==> config.mk <==
export PLATFORM = ihp-sg13g2
export DESIGN_NAME = pipe_ctrl_unit
export DESIGN_NICKNAME = d
export VERILOG_FILES = /design/src/rtl/ctrl_pkg.sv /design/src/rtl/ctrl_decode.sv /design/src/rtl/pipe_ctrl_unit.sv
export SDC_FILE = /design/constraint.sdc
export NUM_CORES = 1
export LEC_CHECK = 0
export BUFFER_PORTS_ARGS = -buffer_cell sg13g2_buf_2
export CORE_ASPECT_RATIO = 0.9
export CORE_MARGIN = 30
export CORE_UTILIZATION = 45
export CTS_CLUSTER_SIZE = 8
export DETAILED_ROUTE_END_ITERATION = 6
export GPL_TIMING_DRIVEN = 0
export PLACE_DENSITY = 0.68
export SLEW_MARGIN = 20
export SYNTH_ARGS = -nofsm -noshare
export SYNTH_HDL_FRONTEND = slang
export SYNTH_SLANG_ARGS = --single-unit
==> constraint.sdc <==
create_clock -name clk -period 2.1 [get_ports clk]
set_clock_uncertainty 0.2 [all_clocks]
set_input_delay 0.21 -clock clk [delete_from_list [all_inputs] [get_ports clk]]
set_output_delay 0.21 -clock clk [all_outputs]
set_load 0.005 [all_outputs]
==> src/rtl/ctrl_pkg.sv <==
// Shared types for the pipelined control unit: opcodes, ALU/forwarding encodings and the
// per-stage control bundle carried from ID/EX through MEM/WB.
package ctrl_pkg;

    // Storage width for register fields inside stage registers; REGW must not exceed it.
    localparam int unsigned RegWMax = 8;

    localparam logic [3:0] OpSw   = 4'b0000;
    localparam logic [3:0] OpNor  = 4'b0001;
    localparam logic [3:0] OpLw   = 4'b0010;
    localparam logic [3:0] OpAddi = 4'b0011;
    localparam logic [3:0] OpAnd  = 4'b0111;
    localparam logic [3:0] OpOr   = 4'b1111;

    typedef enum logic [1:0] {
        AluAdd = 2'b00,
        AluAnd = 2'b01,
        AluOr  = 2'b10,
        AluNor = 2'b11
    } alu_op_e;

    typedef enum logic [1:0] {
        FwdReg = 2'b00,
        FwdMem = 2'b01,
        FwdWb  = 2'b10
    } fwd_sel_e;

    typedef struct packed {
        logic               alu_src;
        alu_op_e            alu_op;
        logic               mr;
        logic               mw;
        logic               mreg;
        logic               en_rw;
        logic [RegWMax-1:0] dest;
    } ctrl_bundle_t;

    typedef struct packed {
        ctrl_bundle_t       ctrl;
        logic               re_rs;
        logic               re_rt;
        logic [RegWMax-1:0] rs;
        logic [RegWMax-1:0] rt;
    } stage_t;

    // MEM wins over WB; r0 and unread operands never forward.
    function automatic fwd_sel_e fwd_sel(input logic               re,
                                         input logic [RegWMax-1:0] src,
                                         input ctrl_bundle_t       mem,
                                         input ctrl_bundle_t       wb);
        fwd_sel_e sel;
        sel = FwdReg;
        if (re && (src != '0)) begin
            if (mem.en_rw && (mem.dest == src)) begin
                sel = FwdMem;
            end else if (wb.en_rw && (wb.dest == src)) begin
                sel = FwdWb;
            end
        end
        return sel;
    endfunction

endpackage

==> src/rtl/ctrl_decode.sv <==
// Combinational ID-stage decoder: opcode and register fields to a stage_t record.
// Invalid, killed or unknown instructions decode to an all-zero bubble.
module ctrl_decode
    import ctrl_pkg::*;
#(
    parameter int unsigned OPW  = 4,
    parameter int unsigned REGW = 3
) (
    input  logic            valid_i,
    input  logic            kill_i,
    input  logic [OPW-1:0]  opcode_i,
    input  logic [REGW-1:0] rs_i,
    input  logic [REGW-1:0] rt_i,
    input  logic [REGW-1:0] rd_i,
    output stage_t          stage_o
);

    logic [RegWMax-1:0] rs_w, rt_w, rd_w;

    always_comb begin
        rs_w = '0;
        rt_w = '0;
        rd_w = '0;
        rs_w[REGW-1:0] = rs_i;
        rt_w[REGW-1:0] = rt_i;
        rd_w[REGW-1:0] = rd_i;
    end

    always_comb begin
        stage_o = '0;
        if (valid_i && !kill_i) begin
            case (opcode_i)
                OPW'(OpSw): begin
                    stage_o.ctrl.alu_src = 1'b1;
                    stage_o.ctrl.alu_op  = AluAdd;
                    stage_o.ctrl.mw      = 1'b1;
                    stage_o.re_rs        = 1'b1;
                    stage_o.re_rt        = 1'b1;
                end
                OPW'(OpNor), OPW'(OpAnd), OPW'(OpOr): begin
                    if (opcode_i == OPW'(OpNor)) begin
                        stage_o.ctrl.alu_op = AluNor;
                    end else if (opcode_i == OPW'(OpAnd)) begin
                        stage_o.ctrl.alu_op = AluAnd;
                    end else begin
                        stage_o.ctrl.alu_op = AluOr;
                    end
                    stage_o.ctrl.en_rw = 1'b1;
                    stage_o.ctrl.dest  = rd_w;
                    stage_o.re_rs      = 1'b1;
                    stage_o.re_rt      = 1'b1;
                end
                OPW'(OpAddi): begin
                    stage_o.ctrl.alu_src = 1'b1;
                    stage_o.ctrl.alu_op  = AluAdd;
                    stage_o.ctrl.en_rw   = 1'b1;
                    stage_o.ctrl.dest    = rt_w;
                    stage_o.re_rs        = 1'b1;
                end
                OPW'(OpLw): begin
                    stage_o.ctrl.alu_src = 1'b1;
                    stage_o.ctrl.alu_op  = AluAdd;
                    stage_o.ctrl.mr      = 1'b1;
                    stage_o.ctrl.mreg    = 1'b1;
                    stage_o.ctrl.en_rw   = 1'b1;
                    stage_o.ctrl.dest    = rt_w;
                    stage_o.re_rs        = 1'b1;
                end
                default: ;
            endcase
            // r0 is hardwired zero, so a write to it is dropped here once and for all
            if (stage_o.ctrl.dest == '0) begin
                stage_o.ctrl.en_rw = 1'b0;
            end
            stage_o.rs = stage_o.re_rs ? rs_w : '0;
            stage_o.rt = stage_o.re_rt ? rt_w : '0;
        end
    end

endmodule

==> src/rtl/pipe_ctrl_unit.sv <==
// Pipelined control and hazard unit: ID/EX, EX/MEM, MEM/WB control registers, load-use
// stall, EX-stage forwarding selects and a saturating stall counter.
module pipe_ctrl_unit
    import ctrl_pkg::*;
#(
    parameter int unsigned OPW  = 4,
    parameter int unsigned REGW = 3,
    parameter int unsigned CNTW = 16
) (
    input  logic            clk,
    input  logic            rst_n,
    input  logic            id_valid,
    input  logic [OPW-1:0]  id_opcode,
    input  logic [REGW-1:0] id_rs,
    input  logic [REGW-1:0] id_rt,
    input  logic [REGW-1:0] id_rd,
    input  logic            hold,
    input  logic            flush,
    output logic            stall,
    output logic            ex_alu_src,
    output logic [1:0]      ex_alu_op,
    output logic [1:0]      ex_fwd_a,
    output logic [1:0]      ex_fwd_b,
    output logic            mem_mr,
    output logic            mem_mw,
    output logic            wb_mreg,
    output logic            wb_en_rw,
    output logic [REGW-1:0] wb_waddr,
    output logic [CNTW-1:0] stall_cnt
);

    stage_t          id_stage;
    stage_t          idex_q, idex_d;
    stage_t          exmem_q, exmem_d;
    stage_t          memwb_q, memwb_d;
    logic [CNTW-1:0] cnt_q, cnt_d;
    logic            load_use;

    ctrl_decode #(
        .OPW  (OPW),
        .REGW (REGW)
    ) u_decode (
        .valid_i  (id_valid),
        .kill_i   (flush),
        .opcode_i (id_opcode),
        .rs_i     (id_rs),
        .rt_i     (id_rt),
        .rd_i     (id_rd),
        .stage_o  (id_stage)
    );

    always_comb begin
        load_use = 1'b0;
        if (idex_q.ctrl.mr && (idex_q.ctrl.dest != '0) && id_valid && !flush && !hold) begin
            load_use = (id_stage.re_rs && (id_stage.rs == idex_q.ctrl.dest)) ||
                       (id_stage.re_rt && (id_stage.rt == idex_q.ctrl.dest));
        end
    end

    // A flushed instruction already decodes to a bubble, so only the stall needs muxing here.
    always_comb begin
        idex_d  = idex_q;
        exmem_d = exmem_q;
        memwb_d = memwb_q;
        cnt_d   = cnt_q;
        if (!hold) begin
            idex_d  = load_use ? '0 : id_stage;
            exmem_d = idex_q;
            memwb_d = exmem_q;
            if (load_use && (cnt_q != {CNTW{1'b1}})) begin
                cnt_d = cnt_q + CNTW'(1);
            end
        end
    end

    always_ff @(posedge clk or negedge rst_n) begin
        if (!rst_n) begin
            idex_q  <= '0;
            exmem_q <= '0;
            memwb_q <= '0;
            cnt_q   <= '0;
        end else begin
            idex_q  <= idex_d;
            exmem_q <= exmem_d;
            memwb_q <= memwb_d;
            cnt_q   <= cnt_d;
        end
    end

    always_comb begin
        stall      = load_use;
        ex_alu_src = idex_q.ctrl.alu_src;
        ex_alu_op  = idex_q.ctrl.alu_op;
        ex_fwd_a   = fwd_sel(idex_q.re_rs, idex_q.rs, exmem_q.ctrl, memwb_q.ctrl);
        ex_fwd_b   = fwd_sel(idex_q.re_rt, idex_q.rt, exmem_q.ctrl, memwb_q.ctrl);
        mem_mr     = exmem_q.ctrl.mr;
        mem_mw     = exmem_q.ctrl.mw;
        wb_mreg    = memwb_q.ctrl.mreg;
        wb_en_rw   = memwb_q.ctrl.en_rw;
        wb_waddr   = memwb_q.ctrl.dest[REGW-1:0];
        stall_cnt  = cnt_q;
    end

    // MEM/WB carries the full record for uniformity; only part of it drives outputs.
    logic unused_memwb;
    assign unused_memwb = ^memwb_q;

endmodule

==> results of run 1 <==
## synthesized netlist by cell type (all sizes together)
cell    number  area (um^2)
dfrbpq      44         2156
nand2       26        188.7
xor2        22        319.3
o21ai       21        190.5
buf         12        136.1
mux2        12        217.7
nor3        12        108.9
nor4        10        108.9
xnor2       10        145.2
nand3        8        72.58
nand3b       8        101.6
nand2b       7        63.50
nor2         7        54.43
and4         6        90.72
a22oi        5        54.24
or2          4        36.29
or3          4        52.62
and3         3        38.10
nand4        3        32.66
a21o         2        25.40
inv          2        10.89
nor2b        2        18.14
a21oi        1        9.072
or4          1        14.52
## sequential cells by signal, indices dropped and copies added (netlist names)
register and flops:
idex_q 14, ex_alu_op 2, mem_mr 1, ex_alu_src 1, wb_waddr 3, mem_mw 1, exmem_q 4, stall_cnt 16
wb_mreg 1, wb_en_rw 1
## critical path, stage by stage
cell           delay (ps)
dlygate4sd3_1         370
buf_2                  90
xor2_1                 90
nor3_1                110
a22oi_1                90
buf_4                 120
buf_8                  80
buf_1                 140
nor2_2                160
buf_2                 120
## power breakdown
part / total [uW] / internal [uW] / switching, uW
Sequential: 1160 / 1150 / 11.4
Combinational: 106 / 52.7 / 53.7
Clock: 342 / 163 / 179
Total: 1610 / 1360 / 244
## cells by family (layout without fill, tap and decap cells)
logic type	after synthesis	count (layout)	share of synthesized area [%]
AO/OA/AOI/OAI	29	29	6.577
XOR/XNOR	32	32	10.94
buffers and inverters	14	99	3.462
flip-flops	44	44	50.77
multiplexers	12	12	5.128
AND/OR/NAND/NOR	101	101	23.12
## layout make-up
class / count / area share (%)
plain buffers: 12 / 2.689
clock buffers: 9 / 2.582
multi-input cells: 174 / 38.40
repair buffers: 72 / 13.09
inverters: 2 / 0.2151
clock inverters: 4 / 0.4303
flip-flops and latches: 44 / 42.60
## metal layers
layer	up-vias	routed length (um)
Metal2	888	4372
Metal4	0	200
Metal3	31	4020
Metal5	-	0
Metal1	1023	-
## timing repair
item                                    in CTS  in global routing
hold endpoints to repair                     6                  0
endpoints found under the setup margin       0                  1
hold buffers                                 6                  0
setup buffers                                0                  4
gates resized for setup                      0                  0
## path summary, 6_finish.rpt
check	to	slack (ps)	depth (start not counted)
max reg2reg	idex_q[19]$_DFFE_PN0N_	450	9
min reg2reg	idex_q[26]$_DFFE_PN0N_	90	2
min	idex_q[26]$_DFFE_PN0N_	10	3
max in group asynchronous	exmem_q[20]$_DFFE_PN0N_	1180	3
min in group asynchronous	wb_waddr[1]$_DFFE_PN0N_	120	2
max	stall	100	10
## per-stage QoR
step / power (uW) / worst slack [ps] / cell area (um^2) / instances
finish: 1606 / 104.6 / 5060 / 317
global route: 1654 / 25.43 / 5060 / 317
CTS: 1618 / 9.624 / 5031 / 313
detailed placement: 1272 / 244.6 / 4781 / 294
global placement: 1265 / 409.2 / 4672 / 279
floorplan: 1221 / 702.9 / 4246 / 232
==> flow_summary.toml, run 1 <==
[sta]
setup_tns_ps = 0
drv_fanout = 0
finalCritPeriodShare_pct = 95.02
period_minus_slack_ps = 1995
clock.fmax_mhz = 501.2
rsz0062_at_grt = "false"
worst_pin_slew_ps = 278.0
setup_violations = 0
slew_violations = 0
fin_hold_ws_ps = 13.34
max-slew-margin-rel_pct = 88.91
final-hold-violation-count = 0

[synthesis]
ys_ff_latch = 44
synth_cells = 232
synth_seq_area_share_pct = 50.77
synth_warnings = 1
ys_types = 30
syn_area_per_cell_um2 = 18.30
synth_area_mm2 = 0.004246
syn-num-nets = 250

[clock_network]
clock-sinks = 44
clk_path_buf_depth = 2
clockRootBuffer = "buf_4"
cts_tree = "done"
cts.htree.levels = 3
clk_latency_ps = 220
clkTransAtPathRegs_ps = 40
numCtsBuffers = 9

[worst_setup_path]
end_kind = "output pin"
timing_worst_setup_path_type = "primary input to output pin"
worstPathArrival_ps = 1590
worstPathRequired_ps = 1690
r2r-start = "idex_q[20]$_DFFE_PN0N_"
crit_path_start_kind = "primary input"
startpoint = "id_rs[0]"
cp_max_fo = 8

[die]
start_util_pct = 45.99
die-area_mm2 = 0.02471
die_h_um = 152.2
boundaryPins = 49
std_cell_rows = 24
die_w_um = 162.4
taps = 0
core_mm2 = 0.009232

[routing]
remaining_drc_errors = 0
ant_nets = 0
drt_iter0_markers = 94
viasPerCell = 6.126
firstDrtPassIters = 4
routed_wl_um = 8593
dr_total_vias = 1942
route.detailed.wl_per_inst_um = 27.11

[final_layout]
multi_input_area_mm2 = 0.001943
areaGrowthSynthToFinish_pct = 19.19
fin_util_pct = 54.82
regArea_mm2 = 0.002156
final_common_cell = "buf_2"
diodes = 0
drive_gt1_share_pct = 20.50
final_cell_mix = "buf_2, dfrbpq_1, buf_1, nand2_1, xor2_1"
num-fill-cells = 512
final_nets = 333

[global_routing]
grt_pass1_wl_um = 13240
grt_max_degree = 9
grt_use_metal2_pct = 11.30
grtUsagemetal3_pct = 7.946
groute.usage.overall_pct = 4.737
grt_util_metal4_pct = 0
grt_pass1_vias = 2028
grt_antenna_before_repair = 0
grt_overflow = 0
grt.busiest_layer = "Metal2"

[placement]
io_buffers = 47
gp_congestion = 0.5237
dpl.hpwl_um = 6711

[hold_path]
hold_start = "hold"
hold_path.class = "primary input to register"

[flow_run]
cap_violations = 0

[run_status]
status = "completed"

[power]
powerDensity_mw_per_mm2 = 317.3
ir_drop_mv = 2.149
leakage_uw = 0.2860
No activity file was read; power rests on OpenSTA's default activity.
==> run 2: changes to the inputs <==
==> constraint.sdc (replaced) <==
create_clock -name clk -period 1.96 [get_ports clk]
set_clock_uncertainty 0.2 [all_clocks]
set_input_delay 0.196 -clock clk [delete_from_list [all_inputs] [get_ports clk]]
set_output_delay 0.196 -clock clk [all_outputs]
set_load 0.005 [all_outputs]
==> run 2 against run 1 <==
Register-to-register slack got worse by 140 ps. Wire length fell by 0.52%. Final area rose by 0.50%. Critical path type is now register to output pin. Largest cell class unchanged.
==> flow_summary.toml, run 2 (synthesized netlist as in run 1, its figures left out) <==
[sta]
worst_pin_slew_ps = 271.2
drv_fanout = 0
clock.fmax_mhz = 552.1
slew_violations = 0
period_minus_slack_ps = 1811
rsz0062_at_grt = "false"
setup_violations = 0
setup_tns_ps = 0
max-slew-margin-rel_pct = 89.18
final-hold-violation-count = 0
finalCritPeriodShare_pct = 92.42

[routing]
drt_iter0_markers = 89
ant_nets = 0
remaining_drc_errors = 0
dr_total_vias = 1935
firstDrtPassIters = 4
routed_wl_um = 8548
route.detailed.wl_per_inst_um = 26.88
viasPerCell = 6.085

[final_layout]
largest_register_ffs = 16
final_cell_mix = "buf_2, dfrbpq_1, nand2_1"
multi_input_area_mm2 = 0.001943
diodes = 0
fin_util_pct = 55.09
num-fill-cells = 510
areaGrowthSynthToFinish_pct = 19.79
drive_gt1_share_pct = 20.44
final_common_cell = "buf_2"
regArea_mm2 = 0.002156
final_nets = 334

[die]
start_util_pct = 45.99
die-area_mm2 = 0.02471
std_cell_rows = 24
boundaryPins = 49
core_mm2 = 0.009232
taps = 0
die_w_um = 162.4
die_h_um = 152.2

[power]
seq_power_share_pct = 71.9
power_switching_share_pct = 15.22
leakage_uw = 0.2855
ir_drop_mv = 3.966
powerDensity_mw_per_mm2 = 338.9
pwr-share-comb_pct = 6.7
p_switching_uw = 262.4
clock_power_share_pct = 21.4
p_int_uw = 1461

[clock_network]
cts.htree.levels = 3
clk_path_buf_depth = 2
clockRootBuffer = "buf_4"
cts_tree = "done"
ctsResizeCount = 0
clkTransAtPathRegs_ps = 50
clk_latency_ps = 230
numCtsBuffers = 9
clock-sinks = 44

[placement]
gp_congestion = 0.5237
io_buffers = 47
dpl.hpwl_um = 6711

[global_routing]
grt_overflow = 0
grt_max_degree = 9
groute.usage.overall_pct = 4.709
grt_pass1_vias = 2023
grt_pass1_wl_um = 13150
grt_antenna_before_repair = 0

[worst_setup_path]
worstPathRequired_ps = 1560
reg2regPathDepth = 9
worstPathArrival_ps = 1420
timing_worst_setup_path_type = "register to output pin"
crit_path_start_kind = "register"
cp_max_fo = 8
end_kind = "output pin"

[run_status]
status = "completed"

[flow_run]
cap_violations = 0

[hold_path]
min_path_cells = 4
hold_path.class = "primary input to register"
## run 2: cell types whose count changed in the layout (fill, tap and decap cells not counted), sizes merged
cell,delta
dlygate4sd3,+2
buf,-1
## run 2: area by class of cell
type / instances / area share (%)
clock inverter: 4 / 0.4281
timing repair buffer: 73 / 13.52
inverter: 2 / 0.2141
buffer: 12 / 2.676
clock buffer: 9 / 2.569
sequential: 44 / 42.38
multi-input combinational: 174 / 38.21
## run 2: path summary, 6_finish.rpt
check	start	end	slack, ps
max in group asynchronous	rst_n	exmem_q[20]$_DFFE_PN0N_	1050
hold reg to reg	idex_q[26]$_DFFE_PN0N_	idex_q[26]$_DFFE_PN0N_	90
hold / removal	id_opcode[0]	ex_alu_src$_DFFE_PN0N_	20
setup / recovery	idex_q[20]$_DFFE_PN0N_	stall	150
min in group asynchronous	rst_n	wb_waddr[1]$_DFFE_PN0N_	110
setup reg to reg	idex_q[20]$_DFFE_PN0N_	idex_q[29]$_DFFE_PN0N_	310
## run 2: power by group through the flow
stage	combinational (uW)	sequential, uW	clock [uW]
floorplan	55.6	1250	0
global placement	99.4	1260	0
detailed placement	107	1260	0
CTS	117	1240	379
global route	127	1240	408
finish	116	1240	368
## run 2: routing by layer
layer | routed length, um | track usage (%) | part of all wire [%] | up-vias
Metal2 | 4406 | 11.23 | 52 | 878
Metal4 | 145 | 0 | 1.7 | 0
Metal5 | 0 | 0 | 0 | -
Metal1 | - | - | - | 1025
Metal3 | 3997 | 7.903 | 47 | 32
## run 2: worst max-delay path: stages (launching register included)
cell	delay [ps]
dfrbpq_1	230
xor2_1	120
nor3_1	140
a22oi_1	90
buf_4	120
buf_8	80
buf_1	140
nor2_2	140
buf_2	120
## run 2: metrics by stage
stage	std cells	area, um^2	hold WS [ps]	total power [uW]	setup slack [ps]
after floorplan	232	4246	60.28	1308	562.9
after global placement	279	4672	69.92	1355	297.2
after detailed placement	294	4781	83.11	1363	132.6
after CTS	315	5064	11.29	1736	6.804
after global routing	318	5086	22.68	1775	8.742
final	318	5086	22.83	1724	148.6
## run 2: what timing repair did
action | CTS | global route
hold buffers | 8 | 0
hold endpoints to repair | 8 | 0
setup buffers | 0 | 3
setup endpoints to repair | 0 | 1
